`src/rtl/mux_scan_ctrl.sv`:
```
// Round-robin select sequencer for a 4:1 mux: dwells on each active channel, samples Y, hands it off.
// Optional MUX_SCAN_PARITY_EN adds out_parity, the XOR-reduction of the captured word.
module mux_scan_ctrl #(
  parameter int WIDTH = 4,
  parameter int DWELL = 4
) (
  input  logic             clk,
  input  logic             rst_n,
  input  logic             en,
  input  logic [3:0]       req,
  output logic             S1,
  output logic             S0,
  input  logic [WIDTH-1:0] Y,
  output logic [WIDTH-1:0] out_data,
  output logic [1:0]       out_chan,
  output logic             out_valid,
  input  logic             out_ready,
`ifdef MUX_SCAN_PARITY_EN
  output logic             out_parity,
`endif
  output logic             busy
);

  typedef enum logic [1:0] {IDLE, SELECT, HOLD} state_t;

  localparam logic [7:0] CNT_LOAD = 8'(DWELL - 1);

  state_t           state_q, state_d;
  logic [1:0]       sel_q, sel_d;
  logic [1:0]       ptr_q, ptr_d;
  logic [7:0]       cnt_q, cnt_d;
  logic [WIDTH-1:0] data_q, data_d;
  logic [1:0]       chan_q, chan_d;
  logic             valid_q, valid_d;
  logic             busy_q;
`ifdef MUX_SCAN_PARITY_EN
  logic             par_q, par_d;
`endif

  // First requesting channel strictly after ptr; ptr itself has lowest priority.
  function automatic logic [1:0] next_chan(input logic [1:0] ptr, input logic [3:0] r);
    logic [1:0] c;
    next_chan = ptr;
    for (int i = 4; i >= 1; i--) begin
      c = ptr + 2'(i);
      if (r[c]) next_chan = c;
    end
  endfunction

  always_comb begin
    state_d = state_q;
    sel_d   = sel_q;
    ptr_d   = ptr_q;
    cnt_d   = cnt_q;
    data_d  = data_q;
    chan_d  = chan_q;
    valid_d = valid_q;
`ifdef MUX_SCAN_PARITY_EN
    par_d   = par_q;
`endif
    case (state_q)
      IDLE: begin
        if (en && (req != 4'b0000)) begin
          sel_d   = next_chan(ptr_q, req);
          cnt_d   = CNT_LOAD;
          state_d = SELECT;
        end
      end
      SELECT: begin
        if (cnt_q == 8'd0) begin
          data_d  = Y;
          chan_d  = sel_q;
          valid_d = 1'b1;
`ifdef MUX_SCAN_PARITY_EN
          par_d   = ^Y;
`endif
          state_d = HOLD;
        end else begin
          cnt_d = cnt_q - 8'd1;
        end
      end
      HOLD: begin
        if (out_ready) begin
          valid_d = 1'b0;
          ptr_d   = chan_q;
          if (en && (req != 4'b0000)) begin
            sel_d   = next_chan(chan_q, req);
            cnt_d   = CNT_LOAD;
            state_d = SELECT;
          end else begin
            state_d = IDLE;
          end
        end
      end
      default: state_d = IDLE;
    endcase
  end

  always_ff @(posedge clk or negedge rst_n) begin
    if (!rst_n) begin
      state_q <= IDLE;
      sel_q   <= 2'd0;
      ptr_q   <= 2'd3;
      cnt_q   <= 8'd0;
      data_q  <= '0;
      chan_q  <= 2'd0;
      valid_q <= 1'b0;
      busy_q  <= 1'b0;
`ifdef MUX_SCAN_PARITY_EN
      par_q   <= 1'b0;
`endif
    end else begin
      state_q <= state_d;
      sel_q   <= sel_d;
      ptr_q   <= ptr_d;
      cnt_q   <= cnt_d;
      data_q  <= data_d;
      chan_q  <= chan_d;
      valid_q <= valid_d;
      busy_q  <= (state_d != IDLE);
`ifdef MUX_SCAN_PARITY_EN
      par_q   <= par_d;
`endif
    end
  end

  assign S1        = sel_q[1];
  assign S0        = sel_q[0];
  assign out_data  = data_q;
  assign out_chan  = chan_q;
  assign out_valid = valid_q;
  assign busy      = busy_q;
`ifdef MUX_SCAN_PARITY_EN
  assign out_parity = par_q;
`endif

endmodule

```
`config.mk`:
```
export PLATFORM = asap7
export DESIGN_NAME = mux_scan_ctrl
export DESIGN_NICKNAME = d
export VERILOG_FILES = /design/src/rtl/mux_scan_ctrl.sv
export SDC_FILE = /design/constraint.sdc
export NUM_CORES = 1
export LEC_CHECK = 0
export BUFFER_PORTS_ARGS = -buffer_cell BUFx2_ASAP7_75t_R
export CELL_PAD_IN_SITES_DETAIL_PLACEMENT = 0
export CELL_PAD_IN_SITES_GLOBAL_PLACEMENT = 2
export CORE_UTILIZATION = 39
export CORNER = WC
export CTS_BUF_LIST = BUFx8_ASAP7_75t_R
export CTS_CLUSTER_DIAMETER = 30
export DETAILED_ROUTE_END_ITERATION = 10
export HOLD_SLACK_MARGIN = 6.0
export PLACE_DENSITY_LB_ADDON = 0.25
export SLEW_MARGIN = 15
export SYNTH_ARGS = -nofsm -noshare
export SYNTH_HDL_FRONTEND = slang
export SYNTH_SLANG_ARGS = --single-unit
export TNS_END_PERCENT = 1
```
`constraint.sdc`:
```
# times in ps, capacitances in fF
create_clock -name clk -period 502 [get_ports clk]
set_input_delay 100.4 -clock clk [delete_from_list [all_inputs] [get_ports clk]]
set_output_delay 100.4 -clock clk [all_outputs]
set_load 1 [all_outputs]
```
`asap7_excerpts/config.mk`:
```
# Excerpt of asap7/config.mk
# The design's config.mk overrides what is set with ?=.
export DONT_USE_CELLS          = *x1p*_ASAP7* *xp*_ASAP7*
export DONT_USE_CELLS          += SDF* ICG*
export MIN_ROUTING_LAYER       ?= M2
export MIN_CLK_ROUTING_LAYER   ?= M4
export MAX_ROUTING_LAYER       ?= M7
```
`asap7_excerpts/tech.lef`:
```
# Excerpt of asap7/lef/asap7_tech_1x_201209.lef
LAYER M2
  TYPE ROUTING ;
  DIRECTION HORIZONTAL ;
  WIDTH 0.018 ;
  PITCH 0.045 0.036 ;
END M2
LAYER M3
  TYPE ROUTING ;
  DIRECTION VERTICAL ;
  PITCH 0.036 ;
  WIDTH 0.018 ;
END M3
LAYER M4
  TYPE ROUTING ;
  DIRECTION HORIZONTAL ;
  PITCH 0.048 ;
  WIDTH 0.024 ;
END M4
LAYER M5
  TYPE ROUTING ;
  DIRECTION VERTICAL ;
  PITCH 0.048 ;
  WIDTH 0.024 ;
END M5
LAYER M6
  TYPE ROUTING ;
  DIRECTION HORIZONTAL ;
  PITCH 0.064 ;
  WIDTH 0.032 ;
END M6
LAYER M7
  TYPE ROUTING ;
  DIRECTION VERTICAL ;
  PITCH 0.064 ;
  WIDTH 0.032 ;
  TYPE ROUTING ;
  DIRECTION VERTICAL ;
END M7
# Excerpt of asap7/lef/asap7sc7p5t_28_R_1x_220121a.lef
SITE asap7sc7p5t
  CLASS CORE ;
  SIZE 0.054 BY 0.270 ;
END asap7sc7p5t
```
`asap7_excerpts/setRC.tcl`:
```
# Excerpt of asap7/setRC.tcl
# kohm/um and fF/um, for estimates until the routed wires are extracted.
set_layer_rc -layer M2 -resistance 4.62311E-02 -capacitance 1.84542E-01
set_layer_rc -layer M3 -resistance 3.63251E-02 -capacitance 1.53955E-01
set_layer_rc -layer M4 -resistance 2.03083E-02 -capacitance 1.89434E-01
set_layer_rc -layer M5 -resistance 1.93005E-02 -capacitance 1.71593E-01
set_layer_rc -layer M6 -resistance 1.18619E-02 -capacitance 1.76146E-01
set_layer_rc -layer M7 -resistance 1.25311E-02 -capacitance 1.47030E-01
set_wire_rc -signal -resistance 3.23151E-02 -capacitance 1.73323E-01
set_wire_rc -clock -resistance 5.13971E-02 -capacitance 1.44549E-01
```
`asap7_excerpts/cells.lib`:
```
/* Parts of the Liberty data used for synthesis and timing (excerpt, values as in the source).
   Cells: for some kinds of gate, the type with the most total area after synthesis of run 1. Some
   cells of the worst setup path after synthesis of run 1 are included. Delay tables are given for
   some arcs of that path, cut to the rows and columns near its slews and loads. Of an arc's
   conditions, only those that set its delay on the path are kept. The other tables are samples, cut
   to their first index points. All files have the units and conditions of the first. Other cells,
   attributes and tables are omitted. */
/* asap7/lib/NLDM/asap7sc7p5t_INVBUF_RVT_SS_nldm_220122.lib.gz */
library (asap7sc7p5t_INVBUF_RVT_SS_nldm_211120) {
  delay_model : table_lookup;
  capacitive_load_unit (1,ff);
  leakage_power_unit : "1pW";
  time_unit : "1ps";
  voltage_unit : "1V";
  nom_temperature : 100;
  nom_voltage : 0.63;
  operating_conditions (PVT_0P63V_100C) {
    process : 1;
    temperature : 100;
    voltage : 0.63;
  }
  lu_table_template (delay_template_7x7_x1) {
    variable_1 : input_net_transition;
    variable_2 : total_output_net_capacitance;
  }
  power_lut_template (power_template_7x7_x1) {
    variable_1 : input_transition_time;
    variable_2 : total_output_net_capacitance;
  }
  cell (BUFx12f_ASAP7_75t_R) {
    area : 0.26244;
    pin (Y) {
      direction : output;
      function : "A";
      max_capacitance : 368.64;
      timing () {
        related_pin : "A";
        timing_sense : positive_unate;
        timing_type : combinational;
        cell_fall (delay_template_7x7_x1) {
          index_1 ("10, 20");
          index_2 ("5.76, 11.52");
          values ( \
            "25.4986, 28.969", \
            "29.0593, 32.5401" \
          );
        }
      }
    }
    pin (A) {
      direction : input;
      capacitance : 2.17579;
    }
  }
  cell (INVx1_ASAP7_75t_R) {
    area : 0.04374;
    leakage_power () {
      value : 707.158;
    }
    pin (Y) {
      direction : output;
      function : "!A";
      max_capacitance : 46.08;
      internal_power () {
        related_pin : "A";
        rise_power (power_template_7x7_x1) {
          index_1 ("5, 10, 20");
          index_2 ("0.72, 1.44");
          values ( \
            "0.0958784, 0.0973585", \
            "0.0931376, 0.0952473", \
            "0.0899971, 0.0914557" \
          );
        }
      }
    }
    pin (A) {
      direction : input;
      capacitance : 0.578766;
    }
  }
}
/* asap7/lib/NLDM/asap7sc7p5t_OA_RVT_SS_nldm_211120.lib.gz */
library (asap7sc7p5t_OA_RVT_SS_nldm_211120) {
  lu_table_template (delay_template_7x7_x1) {
    variable_1 : input_net_transition;
    variable_2 : total_output_net_capacitance;
  }
  cell (OA21x2_ASAP7_75t_R) {
    area : 0.10206;
    pin (Y) {
      direction : output;
      function : "(A1 * B) + (A2 * B)";
      max_capacitance : 92.16;
      timing () {
        related_pin : "B";
        timing_sense : positive_unate;
        timing_type : combinational;
        when : "(A1 * !A2)";
        cell_rise (delay_template_7x7_x1) {
          index_1 ("20, 40");
          index_2 ("1.44, 2.88");
          values ( \
            "35.238, 41.0318", \
            "40.1875, 45.9779" \
          );
        }
      }
    }
    pin (A1) {
      direction : input;
      capacitance : 0.513005;
    }
    pin (A2) {
      direction : input;
      capacitance : 0.542924;
    }
    pin (B) {
      direction : input;
      capacitance : 0.531608;
    }
  }
}
/* asap7/lib/NLDM/asap7sc7p5t_SEQ_RVT_SS_nldm_220123.lib */
library (asap7sc7p5t_SEQ_RVT_SS_nldm_220123) {
  lu_table_template (delay_template_7x7) {
    variable_1 : input_net_transition;
    variable_2 : total_output_net_capacitance;
  }
  power_lut_template (passive_power_template_7x1) {
    variable_1 : input_transition_time;
  }
  cell (DFFASRHQNx1_ASAP7_75t_R) {
    area : 0.37908;
    leakage_power () {
      value : 4004.39;
    }
    pin (QN) {
      direction : output;
      function : "IQN";
      max_capacitance : 46.08;
      timing () {
        related_pin : "CLK";
        timing_sense : non_unate;
        timing_type : rising_edge;
        cell_fall (delay_template_7x7) {
          index_1 ("5, 10, 20");
          index_2 ("1.44, 2.88, 5.76");
          values ( \
            "89.6984, 103.894, 124.444", \
            "91.5516, 105.75, 126.286", \
            "95.2297, 109.433, 129.978" \
          );
        }
      }
    }
    pin (CLK) {
      direction : input;
      capacitance : 0.433982;
      internal_power () {
        when : "(!D * !RESETN * !SETN * !QN)";
        rise_power (passive_power_template_7x1) {
          index_1 ("5, 10");
          values ( \
            "0.212268, 0.210696" \
          );
        }
      }
    }
    pin (D) {
      direction : input;
      capacitance : 0.527811;
    }
    pin (RESETN) {
      direction : input;
      capacitance : 0.704025;
    }
    pin (SETN) {
      direction : input;
      capacitance : 1.02641;
    }
    ff (IQN,IQNN) {
      clear : "!SETN";
      clocked_on : "CLK";
      next_state : "!D";
      preset : "!RESETN";
    }
  }
}
/* asap7/lib/NLDM/asap7sc7p5t_SIMPLE_RVT_SS_nldm_211120.lib.gz */
library (asap7sc7p5t_SIMPLE_RVT_SS_nldm_211120) {
  lu_table_template (delay_template_7x7_x1) {
    variable_1 : input_net_transition;
    variable_2 : total_output_net_capacitance;
  }
  cell (NAND2x1_ASAP7_75t_R) {
    area : 0.08748;
    leakage_power () {
      value : 1019.9;
    }
    pin (Y) {
      direction : output;
      function : "(!A) + (!B)";
      max_capacitance : 46.08;
      timing () {
        related_pin : "B";
        timing_sense : negative_unate;
        timing_type : combinational;
        cell_rise (delay_template_7x7_x1) {
          index_1 ("10, 20");
          index_2 ("0.72, 1.44");
          values ( \
            "13.9611, 18.9133", \
            "17.548, 22.3197" \
          );
        }
      }
    }
    pin (A) {
      direction : input;
      capacitance : 0.924899;
    }
    pin (B) {
      direction : input;
      capacitance : 0.924444;
    }
  }
  cell (OR5x1_ASAP7_75t_R) {
    area : 0.11664;
    pin (Y) {
      direction : output;
      function : "(A) + (B) + (C) + (D) + (E)";
      max_capacitance : 46.08;
      timing () {
        related_pin : "E";
        timing_sense : positive_unate;
        timing_type : combinational;
        cell_fall (delay_template_7x7_x1) {
          index_1 ("10, 20");
          index_2 ("0.72, 1.44");
          values ( \
            "71.802, 78.8959", \
            "73.7134, 80.7947" \
          );
        }
      }
    }
    pin (A) {
      direction : input;
      capacitance : 0.483058;
    }
    pin (B) {
      direction : input;
      capacitance : 0.434739;
    }
    pin (C) {
      direction : input;
      capacitance : 0.433194;
    }
    pin (D) {
      direction : input;
      capacitance : 0.434474;
    }
    pin (E) {
      direction : input;
      capacitance : 0.47167;
    }
  }
}
```
Yosys cells after proc, flatten, opt, wreduce, memory -nomap -nowiden
Index checks and enable logic that the tools add are counted.
{"block": "totals", "register_bits": 22}
{"block": "classes", "addsub": 7, "magnitude_cmp": 6, "n_eq_ne": 7, "muxes": 34, "reduce_logical": 13}
{"op": "2-to-1 mux 2 bit", "n": 12}
{"op": "2-to-1 mux 8 bit", "n": 3}
{"op": "case mux 8 bit (3 select lines)", "n": 1}
{"op": "< comparator 2 x 3 -> 1 bit (second input constant)", "n": 6}
{"op": "binary-select mux 1 bit (select 2 bit)", "n": 6}
{"op": "inequality test 2 bit (second input constant)", "n": 5}
{"op": "2-to-1 mux 1 bit", "n": 9}
{"op": "adder 2 bit (second input constant)", "n": 4}
{"op": "logical NOT 8 bit", "n": 1}
{"op": "subtractor 8 x 1 -> 8 bit (second input constant)", "n": 1}
{"op": "case mux 2 bit (3 select lines)", "n": 1}
{"op": "AND reduction 3 bit", "n": 2}
{"op": "nonzero test 2 bit", "n": 3}
{"op": "adder 2 x 1 -> 2 bit (second input constant)", "n": 2}
{"op": "case mux 2 bit (2 select lines)", "n": 1}
{"op": "AND reduction 2 bit", "n": 2}
{"op": "AND reduction 4 bit", "n": 1}
{"op": "nonzero test 4 bit", "n": 1}
{"op": "nonzero test 3 bit", "n": 1}
{"op": "== test 2 x 1 -> 1 bit (second input constant)", "n": 1}
{"op": "== test 2 bit (second input constant)", "n": 1}
{"op": "logical NOT 2 bit", "n": 1}
{"op": "case mux 1 bit (2 select lines)", "n": 1}
{"op": "logical AND 1 bit", "n": 1}

Depth between registers and ports, before layout
Gate-level depths: netlist of run 1.
{"block": "logic_depth", "ltp_word": 9, "depth_mapped": 8, "depth_no_buf": 5}

Worst setup path after synthesis of run 1
No wires, ideal clock.
{"block": "synth_timing", "kind": "reg2reg", "start": "reg state_q[0]", "end": "reg data_q[3], in the netlist out_data[3]", "t_arrival_ps": 384.4, "t_required_ps": 468.0, "path_slack_ps": 83.6, "stages_incl_launch_ff": 8, "path_cell_list": "DFFASRHQNx1 > OR2x2 > BUFx6f > OR5x1 > BUFx6f > BUFx12f > NAND2x1 > OA21x2"}
{"block": "synth_between", "elab_chain_len": 2}
{"item": "start, declared", "line_no": "28", "rtl": "state_t state_q, state_d;"}
{"item": "start signal, assigned", "line_no": "113", "rtl": "state_q <= state_d;"}
{"item": "== test 2 x 1 -> 1 bit", "line_no": "61", "rtl": "case (state_q)"}
{"item": "AND reduction 2 bit (no source line)"}
{"item": "end signal, assigned", "line_no": "117", "rtl": "data_q <= data_d;"}
{"item": "end, declared", "line_no": "32", "rtl": "logic [WIDTH-1:0] data_q, data_d;"}
Every way passes these cells.
A chain may end at the register's enable or synchronous reset.

Final worst setup path of run 1
{"block": "layout_timing", "start": "reg cnt_q[3]", "end": "reg chan_q[0], in the netlist out_chan[0]"}
{"block": "layout_between", "elab_chain_len": 2}
{"item": "start, declared", "line_no": "31", "rtl": "logic [7:0] cnt_q, cnt_d;"}
{"item": "start signal, assigned", "line_no": "116", "rtl": "cnt_q <= cnt_d;"}
{"item": "logical NOT 8 bit", "line_no": "70", "rtl": "if (cnt_q == 8'd0) begin"}
{"item": "AND reduction 2 bit (no source line)"}
{"item": "end signal, assigned", "line_no": "118", "rtl": "chan_q <= chan_d;"}
{"item": "end, declared", "line_no": "33", "rtl": "logic [1:0] chan_q, chan_d;"}
Every way passes these cells.

Cells and area after synthesis of run 1, for the excerpt's cell types
{"lib_cell": "DFFASRHQNx1", "n": 22, "area_um2": 8.340}
{"lib_cell": "INVx1", "n": 23, "area_um2": 1.006}
{"lib_cell": "NAND2x1", "n": 11, "area_um2": 0.962}
{"lib_cell": "OA21x2", "n": 9, "area_um2": 0.919}
{"lib_cell": "BUFx12f", "n": 1, "area_um2": 0.262}
{"lib_cell": "OR5x1", "n": 1, "area_um2": 0.117}
{"lib_cell": "other types (25)", "n": 79, "area_um2": 8.121}
{"lib_cell": "total", "n": 146, "area_um2": 19.727}

Worst setup path after synthesis of run 1, arc by arc
No wires, ideal clock.
{"block": "synth_launch", "kind": "reg2reg", "launch_clock_arrival_ps": 0.0}
{"lib_cell": "DFFASRHQNx1", "pins": "CLK->QN", "edges": "rise->fall", "input_slew_ps": 0.0, "load_cap_fF": 4.19, "cell_delay_ps": 111.4, "out_arrival_ps": 111.4}
{"lib_cell": "OR2x2", "pins": "B->Y", "edges": "fall->fall", "input_slew_ps": 72.4, "load_cap_fF": 1.12, "cell_delay_ps": 51.8, "out_arrival_ps": 163.2}
{"lib_cell": "BUFx6f", "pins": "A->Y", "edges": "fall->fall", "input_slew_ps": 18.0, "load_cap_fF": 5.95, "cell_delay_ps": 31.7, "out_arrival_ps": 194.9}
{"lib_cell": "OR5x1", "pins": "E->Y", "edges": "fall->fall", "input_slew_ps": 17.3, "load_cap_fF": 1.12, "cell_delay_ps": 77.1, "out_arrival_ps": 272.0}
{"lib_cell": "BUFx6f", "pins": "A->Y", "edges": "fall->fall", "input_slew_ps": 30.6, "load_cap_fF": 5.87, "cell_delay_ps": 36.0, "out_arrival_ps": 308.0}
{"lib_cell": "BUFx12f", "pins": "A->Y", "edges": "fall->fall", "input_slew_ps": 17.5, "load_cap_fF": 7.16, "cell_delay_ps": 29.0, "out_arrival_ps": 337.0}
{"lib_cell": "NAND2x1", "pins": "B->Y", "edges": "fall->rise", "input_slew_ps": 14.0, "load_cap_fF": 0.53, "cell_delay_ps": 14.1, "out_arrival_ps": 351.2}
{"lib_cell": "OA21x2", "pins": "B->Y", "edges": "rise->rise", "input_slew_ps": 26.7, "load_cap_fF": 0.53, "cell_delay_ps": 33.2, "out_arrival_ps": 384.4}
{"block": "synth_path_end", "t_arrival_ps": 384.4, "t_required_ps": 468.0, "path_slack_ps": 83.6}

==> results of run 1 <==
-- cells in the final DEF (no fill, tap or decap), drive strengths merged, types with 4 or more instances in the layout --
master	instances
AND2	10
AND3	6
AO21	10
AOI21	4
BUF	26
DFFASRHQN	22
INV	25
NAND2	11
OA21	9
OAI21	6
OR3	7
OR4	4
TIEHI	22
-- stage by stage --
| step | cell area (µm²) | util (%) | total power, µW |
|---|---|---|---|
| after global routing | 23.4 | 47.2 | 245 |
| final | 23.4 | 47.2 | 235 |
| after global placement | 22.8 | 45.9 | 205 |
| after floorplan | 20.6 | - | 193 |
| after CTS | 23.4 | 47.2 | 237 |
| after detailed placement | 22.8 | 45.9 | 207 |
-- layout make-up --
| type | instances | share of cell area (%) |
|---|---|---|
| tap | 52 | 6.48 |
| clock inverter | 1 | 0.311 |
| multi-input combinational | 91 | 39.5 |
| timing repair buffer | 23 | 7.16 |
| clock buffer | 3 | 2.24 |
| tie | 22 | 4.11 |
| inverter | 24 | 4.61 |
| sequential | 22 | 35.6 |
-- power groups by stage --
| stage | clock (µW) | sequential [µW] | combinational (µW) |
|---|---|---|---|
| floorplan | 0 | 81.0 | 112 |
| global placement | 0 | 85.8 | 120 |
| detailed placement | 0 | 86.1 | 121 |
| CTS | 30.3 | 85.2 | 121 |
| global route | 31.4 | 86.7 | 127 |
| finish | 29.3 | 85.1 | 120 |
-- registers in the layout (all words and copies together), names as in the netlist --
signal,cells
state_q,2
ptr_q,2
out_data,4
out_valid,1
busy,1
cnt_q,8
out_chan,2
sel_q,2
-- how the worst min path moves through the flow --
stage,to,slack [ps],from
floorplan,ptr_q[0]$_DFFE_PN1P_,58,rst_n
global placement,cnt_q[7]$_DFFE_PN0P_,82,cnt_q[7]$_DFFE_PN0P_
detailed placement,cnt_q[7]$_DFFE_PN0P_,81,cnt_q[7]$_DFFE_PN0P_
CTS,out_data[2]$_DFFE_PN0P_,58,rst_n
global route,out_data[2]$_DFFE_PN0P_,62,rst_n
finish,out_data[3]$_DFFE_PN0P_,57,rst_n
-- routing by layer --
metal	vias to the layer above	routed length (µm)
M1	551	-
M2	758	135
M3	75	173
M4	19	27
M5	0	19
M6	0	0
M7	-	0
-- cell families (layout without fill, tap and decap cells) --
family                    after synthesis  in the layout  synth area share [%]
buffers and inverters                  32             51                  10.6
and+or+nand+nor                        49             49                  22.9
AOI/OAI and AO/OA                      41             41                  23.1
DFF                                    22             22                  42.3
other                                   1             22                 0.222
xor gates and xnor gates                1              1                 0.813
-- worst max-delay path, stage by stage, from the launching register on --
cell and delay, ps:
DFFASRHQNx1 104, AND5x1 72, INVx1 17, OR5x1 138, NAND2x1 37, OA21x2 37
==> impl_metrics.toml, run 1 <==
[floorplanning]
dieWidth_um = 9.11
die-area_um2 = 83.0
start_util_pct = 39.7
core_um2 = 49.7
fp.dieH_um = 9.11
io_pins = 22
rows = 26

[routing]
drt-total-wl_um = 355
postRouteAntennaNets = 0
dr_total_vias = 1403
routedWlPerCell_um = 1.49
drt-pass1-iter-count = 3
drt_iter0_drc = 19
drc = 0
vias_per_cell = 5.89

[worst_setup_path]
worst_r2r_endpoint = "out_chan[0]$_DFFE_PN0P_"
reg2reg_setup_slack_ps = 68
worstSetupPathType = "reg -> reg"
reg2reg_from = "cnt_q[3]$_DFFE_PN0P_"
cp.required_ps = 539
end_kind = "flip-flop"
cp-startpoint = "cnt_q[3]$_DFFE_PN0P_"
ff2ff_path_depth = 5
cp_max_fo = 14
crit_end = "out_chan[0]$_DFFE_PN0P_"
start_kind = "flip-flop"
worstPathArrival_ps = 471

[cts]
path_clk_slew_ps = 24
cts_resized = 0
htree_num_levels = 1
numCtsBuffers = 3
cts-root-buf = "BUFx8"
cts_tree = "done"
cts_buffer_depth = 2
cts_setup_buffers = 0
cts-hold-fix-buffers = 0
worst_skew_pair.late_latency_ps = 64
clock-sinks = 22

[synth]
ys_top_cells_by_area = "DFFASRHQNx1 (42%), INVx1 (5.1%), NAND2x1 (4.9%)"
avgSynthCellArea_um2 = 0.135
synth_cell_types = 31
postSynthCellCount = 146
synth_common_cells = "INVx1 (23), DFFASRHQNx1 (22), NAND2x1 (11), AND2x2 (10), AO21x1 (10)"
dominantRegCellSynth = "DFFASRHQNx1"
synth-seq-cells = 22
yosysTopAreaCellShare_pct = 42.3
synth.most_common_cell = "INVx1"
syn_area_um2 = 19.7
netlist.top_cell.by_area = "DFFASRHQNx1"
synth-async-reset-ratio_pct = 100
ys_seq_area_share_pct = 42.3
yosysWarnings = 1

[power_and_ir_drop]
p_seq_share_pct = 36.3
comb_power_share_pct = 51.2
powerDensity_nw_per_um2 = 10000
leakage_uw = 0.203
clkPwrFrac_pct = 12.5
cell_internal_pwr_uw = 146
irDropWorstVdd_mv = 1.98
p_sw_share_pct = 37.8
p_switching_uw = 88.7

[min_path]
hp-class = "in -> async"

[placement]
dp.cells = 234
io_buffers = 21
place_ws_ps = 66.0
hpwl_um = 279
gp_congestion = 0.547

[timing]
fin_hold_ws_ps = 57.1
maxSlewHeadroom_pct = 44.2
rsz0062_at_grt = "false"
hold_viol = 0
fin_ws_ps = 67.5
period_share_pct = 86.5
drv_slew = 0
tightestPinTransition_ps = 179
setup_viol = 0
clock.fmax_mhz = 2300
finalCriticalPeriod_ps = 434
fin_setup_tns_ps = 0
fin_skew_ps = 2.98

[grt]
grt_pass1_wl_um = 567
grt_start_max_net_pins = 23
grt_pass1_vias = 1305
use_m4_pct = 1.49
grt_use_m2_pct = 12.4
overflow = 0
grt_usage_pct = 5.56
use_m3_pct = 10.7
top_usage_layer = "M2"

[run]
drv_cap = 0

[outcome]
status = "completed"

[final_layout]
multi_input_area_um2 = 9.24
layout.nets = 199
area_growth_pct = 18.7
fin_cells = 238
nFillCells = 287
n_antenna_cell = 0
drive_gt1_share_pct = 29.6
regArea_um2 = 8.34
Note: power is estimated with default switching activity, not from simulation.
==> inputs of run 2 (changes only) <==
==> constraint.sdc (replaced) <==
# times in ps, capacitances in fF
create_clock -name clk -period 502 [get_ports clk]
set_input_delay 25.1 -clock clk [delete_from_list [all_inputs] [get_ports clk]]
set_output_delay 25.1 -clock clk [all_outputs]
set_load 1 [all_outputs]
==> run 2 against run 1 <==
Die area unchanged. Register-to-register slack hardly changed. Core utilization rose by 1.2 points. Critical endpoint is now out_data[3]$_DFFE_PN0P_. Global-route usage increased by 0.073 points. Via count increased by 2.9%. Flip-flop and latch count did not move. Final area grew 2.5%.
==> impl_metrics.toml, run 2 (synthesized netlist as in run 1, its figures left out) <==
[timing]
setup_viol = 0
tightestPinTransition_ps = 180
maxSlewHeadroom_pct = 43.6
hold_viol = 0
finalCriticalPeriod_ps = 436
rsz0062_at_grt = "false"
fin_setup_tns_ps = 0
drv_slew = 0
period_share_pct = 86.8
clock.fmax_mhz = 2300
fin_skew_ps = 3.05

[floorplanning]
start_util_pct = 39.7
die-area_um2 = 83.0
fp.dieH_um = 9.11
dieWidth_um = 9.11
io_pins = 22
rows = 26
core_um2 = 49.7

[cts]
cts_setup_buffers = 0
cts-hold-fix-buffers = 8
cts-root-buf = "BUFx8"
numCtsBuffers = 3
path_clk_slew_ps = 23
cts_tree = "done"
cts_buffer_depth = 2
clock-sinks = 22
worst_skew_pair.late_latency_ps = 64
htree_num_levels = 1
cts_resized = 0

[grt]
use_m3_pct = 11.0
grt_start_max_net_pins = 22
grt_usage_pct = 5.63
grt_use_m2_pct = 12.4
use_m4_pct = 1.54
overflow = 0
top_usage_layer = "M2"
grt_pass1_vias = 1345
grt_pass1_wl_um = 577

[final_layout]
final_common_cell = "BUFx2"
drive_gt1_share_pct = 32.5
fin_area_um2 = 24.0
largest_reg_flops = 8
top_register = "cnt_q"
mostFrequentLayoutCells = "BUFx2 (31), INVx1 (23), DFFASRHQNx1 (22), TIEHIx1 (22), NAND2x1 (11)"
layout.nets = 207
area_growth_pct = 21.7
nFillCells = 290
n_antenna_cell = 0

[placement]
gp_congestion = 0.547
hpwl_um = 279
dpl_cell_area_um2 = 22.8
io_buffers = 21

[power_and_ir_drop]
leakage_uw = 0.211
irDropWorstVdd_mv = 1.99
powerDensity_nw_per_um2 = 9820

[min_path]
hp-class = "in -> reg"

[routing]
drt-total-wl_um = 358
drt-pass1-iter-count = 3
drc = 0
routedWlPerCell_um = 1.46
postRouteAntennaNets = 0
dr_total_vias = 1444
drt_iter0_drc = 19
vias_per_cell = 5.87

[worst_setup_path]
cp_max_fo = 14
worstPathArrival_ps = 472
worstSetupPathType = "reg -> reg"
end_kind = "flip-flop"
start_kind = "flip-flop"
cp.required_ps = 539

[run]
drv_cap = 0

[outcome]
status = "completed"
run 2: per-layer routing:
| metal | vias to the layer above | wire (µm) |
|---|---|---|
| M7 | - | 0 |
| M6 | 0 | 0 |
| M5 | 0 | 17 |
| M4 | 19 | 25 |
| M3 | 67 | 176 |
| M2 | 791 | 139 |
| M1 | 567 | - |
run 2: final timing paths:
path / start / to / slack, ps / cells past startpoint
max in group asynchronous: rst_n / out_data[3]$_DFFE_PN0P_ / 386 / 4
min in group asynchronous: rst_n / out_chan[0]$_DFFE_PN0P_ / 25 / 3
hold reg to reg: cnt_q[7]$_DFFE_PN0P_ / cnt_q[7]$_DFFE_PN0P_ / 80 / 1
setup reg to reg: cnt_q[3]$_DFFE_PN0P_ / out_data[3]$_DFFE_PN0P_ / 66 / 5
setup / recovery: cnt_q[3]$_DFFE_PN0P_ / out_data[3]$_DFFE_PN0P_ / 66 / 5
hold / removal: out_ready / state_q[1]$_DFF_PN0_ / 9 / 3
run 2: where the power goes:
group	leakage, µW	total [µW]	switching, µW	internal (µW)
logic	0.146	121	58.1	62.9
clock network	0.0110	29.4	12.8	16.6
registers	0.0535	85.2	18.3	66.8
total	0.211	236	89.2	146
run 2: layout make-up:
type	count	area, µm²	area share (%)
multi-input cells	91	9.24	38.5
flip-flops and latches	22	8.34	34.8
repair buffers	31	2.26	9.42
well taps	52	1.52	6.32
inverters	24	1.08	4.50
tie cells	22	0.962	4.01
clock buffers	3	0.525	2.19
clock inverters	1	0.0729	0.304
run 2: worst max-delay path: stages, from the launching register on:
cell and delay (ps):
DFFASRHQNx1 104, AND5x1 72, INVx1 17, OR5x1 138, NAND2x1 37, OA21x2 38
run 2: stage by stage:
stage	power, µW	std cells	hold slack (ps)	util, %	setup slack [ps]
6_report	236	246	9.46	48.3	66.5
5_1_grt	246	246	10.3	48.3	53.6
4_1_cts	238	246	8.20	48.3	66.3
3_5_place_dp	207	234	56.8	45.9	66.0
3_3_place_gp	205	234	56.5	45.9	70.0
2_1_floorplan	193	167	-17.7	-	83.6
==> inputs of run 3 (changes only) <==
--- a/config.mk
+++ b/config.mk
@@ -5,14 +5,14 @@
 export SDC_FILE = /design/constraint.sdc
 export NUM_CORES = 1
 export LEC_CHECK = 0
-export BUFFER_PORTS_ARGS = -buffer_cell BUFx2_ASAP7_75t_R
 export CELL_PAD_IN_SITES_DETAIL_PLACEMENT = 0
-export CELL_PAD_IN_SITES_GLOBAL_PLACEMENT = 2
-export CORE_UTILIZATION = 39
+export CELL_PAD_IN_SITES_GLOBAL_PLACEMENT = 1
+export CORE_UTILIZATION = 51
 export CORNER = WC
 export CTS_BUF_LIST = BUFx8_ASAP7_75t_R
 export CTS_CLUSTER_DIAMETER = 30
 export DETAILED_ROUTE_END_ITERATION = 10
+export DONT_BUFFER_PORTS = 1
 export HOLD_SLACK_MARGIN = 6.0
 export PLACE_DENSITY_LB_ADDON = 0.25
 export SLEW_MARGIN = 15
==> run 3 against run 2 <==
First-iteration DRC count up 110%. Largest power group unchanged. Non-clock buffer count down 18. Flip-flop and latch count unchanged.
==> impl_metrics.toml, run 3 (synthesized netlist as in run 1, its figures left out) <==
[timing]
fin_skew_ps = 2.18
clock.fmax_mhz = 2120
fin_hold_ws_ps = 5.39
hold_viol = 0
fin_setup_tns_ps = 0
setup_viol = 0
maxSlewHeadroom_pct = 39.1
rsz0062_at_grt = "false"
finalCriticalPeriod_ps = 471
drv_slew = 0
tightestPinTransition_ps = 195
period_share_pct = 93.9

[worst_setup_path]
start_kind = "flip-flop"
worstPathArrival_ps = 506
end_kind = "flip-flop"
cp.required_ps = 537
reg2reg_setup_slack_ps = 31
cp_max_fo = 14
worstSetupPathType = "reg -> reg"

[routing]
vias_per_cell = 6.14
dr_total_vias = 1350
routedWlPerCell_um = 1.59
postRouteAntennaNets = 0
drc = 0
drt_iter0_drc = 40
drt-pass1-iter-count = 2
drt-total-wl_um = 349

[floorplanning]
dieWidth_um = 8.22
start_util_pct = 53.9
die-area_um2 = 67.6
fp.dieH_um = 8.22
io_pins = 22
rows = 22
core_um2 = 36.6

[placement]
gp_congestion = 0.473
io_buffers = 0
hpwl_um = 258

[cts]
cts_tree = "done"
cts_resized = 0
path_clk_slew_ps = 24
cts-root-buf = "BUFx8"
clock-sinks = 22
worst_skew_pair.late_latency_ps = 63
cts_buffer_depth = 2
numCtsBuffers = 3
cts_setup_buffers = 0
htree_num_levels = 1

[final_layout]
nFillCells = 210
area_growth_pct = 14.3
mostFrequentLayoutCells = "INVx1 (23), DFFASRHQNx1 (22), TIEHIx1 (22)"
final_common_cell = "INVx1"
layout.nets = 189
n_antenna_cell = 0
largest_reg_flops = 8
multi_input_area_um2 = 9.24
regArea_um2 = 8.34
top_register = "cnt_q"
fin_util_pct = 61.7
drive_gt1_share_pct = 25.6

[run]
drv_cap = 0

[power_and_ir_drop]
cell_internal_pwr_uw = 147
irDropWorstVdd_mv = 2.69
comb_power_share_pct = 48.9
p_switching_uw = 86.2
powerDensity_nw_per_um2 = 10300
p_sw_share_pct = 37.0
clkPwrFrac_pct = 14.5
p_seq_share_pct = 36.6
leakage_uw = 0.197

[grt]
grt_usage_pct = 6.58
overflow = 0
grt_start_max_net_pins = 23
grt_pass1_vias = 1311
grt_pass1_wl_um = 581

[min_path]
hp-class = "in -> async"

[outcome]
status = "completed"
## run 3: changes by cell type in the layout (fill, tap and decap cells not counted)
cell and change:
INVx3 -1, BUFx2 -18, BUFx8 +1
## run 3: power by group through the flow
stage	clock [µW]	combinational, µW	sequential (µW)
final	33.8	114	85.4
after global routing	35.2	120	86.7
after CTS	34.1	114	85.2
after detailed placement	0	107	86.2
after global placement	0	106	85.7
after floorplan	0	112	81.0
## run 3: layer usage
layer / wire length, µm / vias to the layer above / global-route usage [%]
M1: - / 531 / -
M2: 138 / 737 / 14.8
M3: 163 / 70 / 13.0
M4: 34 / 12 / 2.15
M5: 12 / 0 / 2.38
M6: 0 / 0 / 0
M7: 0 / - / 0
## run 3: path summary, 6_finish.rpt
| check | from | end | cells after the start |
|---|---|---|---|
| worst max-delay path | state_q[1]$_DFF_PN0_ | out_data[0]$_DFFE_PN0P_ | 6 |
| worst min-delay path | rst_n | cnt_q[6]$_DFFE_PN0P_ | 2 |
| worst max register to register | state_q[1]$_DFF_PN0_ | out_data[0]$_DFFE_PN0P_ | 6 |
| worst min register to register | cnt_q[7]$_DFFE_PN0P_ | cnt_q[7]$_DFFE_PN0P_ | 1 |
| max in group asynchronous | rst_n | ptr_q[0]$_DFFE_PN1P_ | 2 |
| min in group clk | req[0] | sel_q[1]$_DFFE_PN0P_ | 4 |
## run 3: area by class of cell
class | instances | share of cell area [%]
Clock buffer | 4 | 3.10
Inverter | 24 | 4.78
Multi-Input combinational cell | 91 | 41.0
Sequential cell | 22 | 37.0
Tap cell | 44 | 5.69
Tie cell | 22 | 4.27
Timing Repair Buffer | 13 | 4.20
## run 3: metrics by stage
stage / instances / power [µW] / setup WS (ps) / instance area [µm²]
final: 220 / 233 / 30.5 / 22.6
after global routing: 220 / 242 / 17.9 / 22.6
after CTS: 220 / 234 / 29.9 / 22.6
after detailed placement: 204 / 193 / 56.8 / 21.0
after global placement: 204 / 191 / 68.5 / 21.0
after floorplan: 167 / 193 / 83.6 / 20.6
## run 3: repair_timing
action                     in CTS  in global routing
setup endpoints to repair       0                  0
hold endpoints to repair       31                  0
hold buffers                   12                  0
## run 3: worst max-delay path: stages (launching register included)
cell	delay, ps
DFFASRHQNx1	100
INVx3	26
OR2x2	58
OR5x1	149
NAND2x1	41
OA21x2	39
BUFx2	27
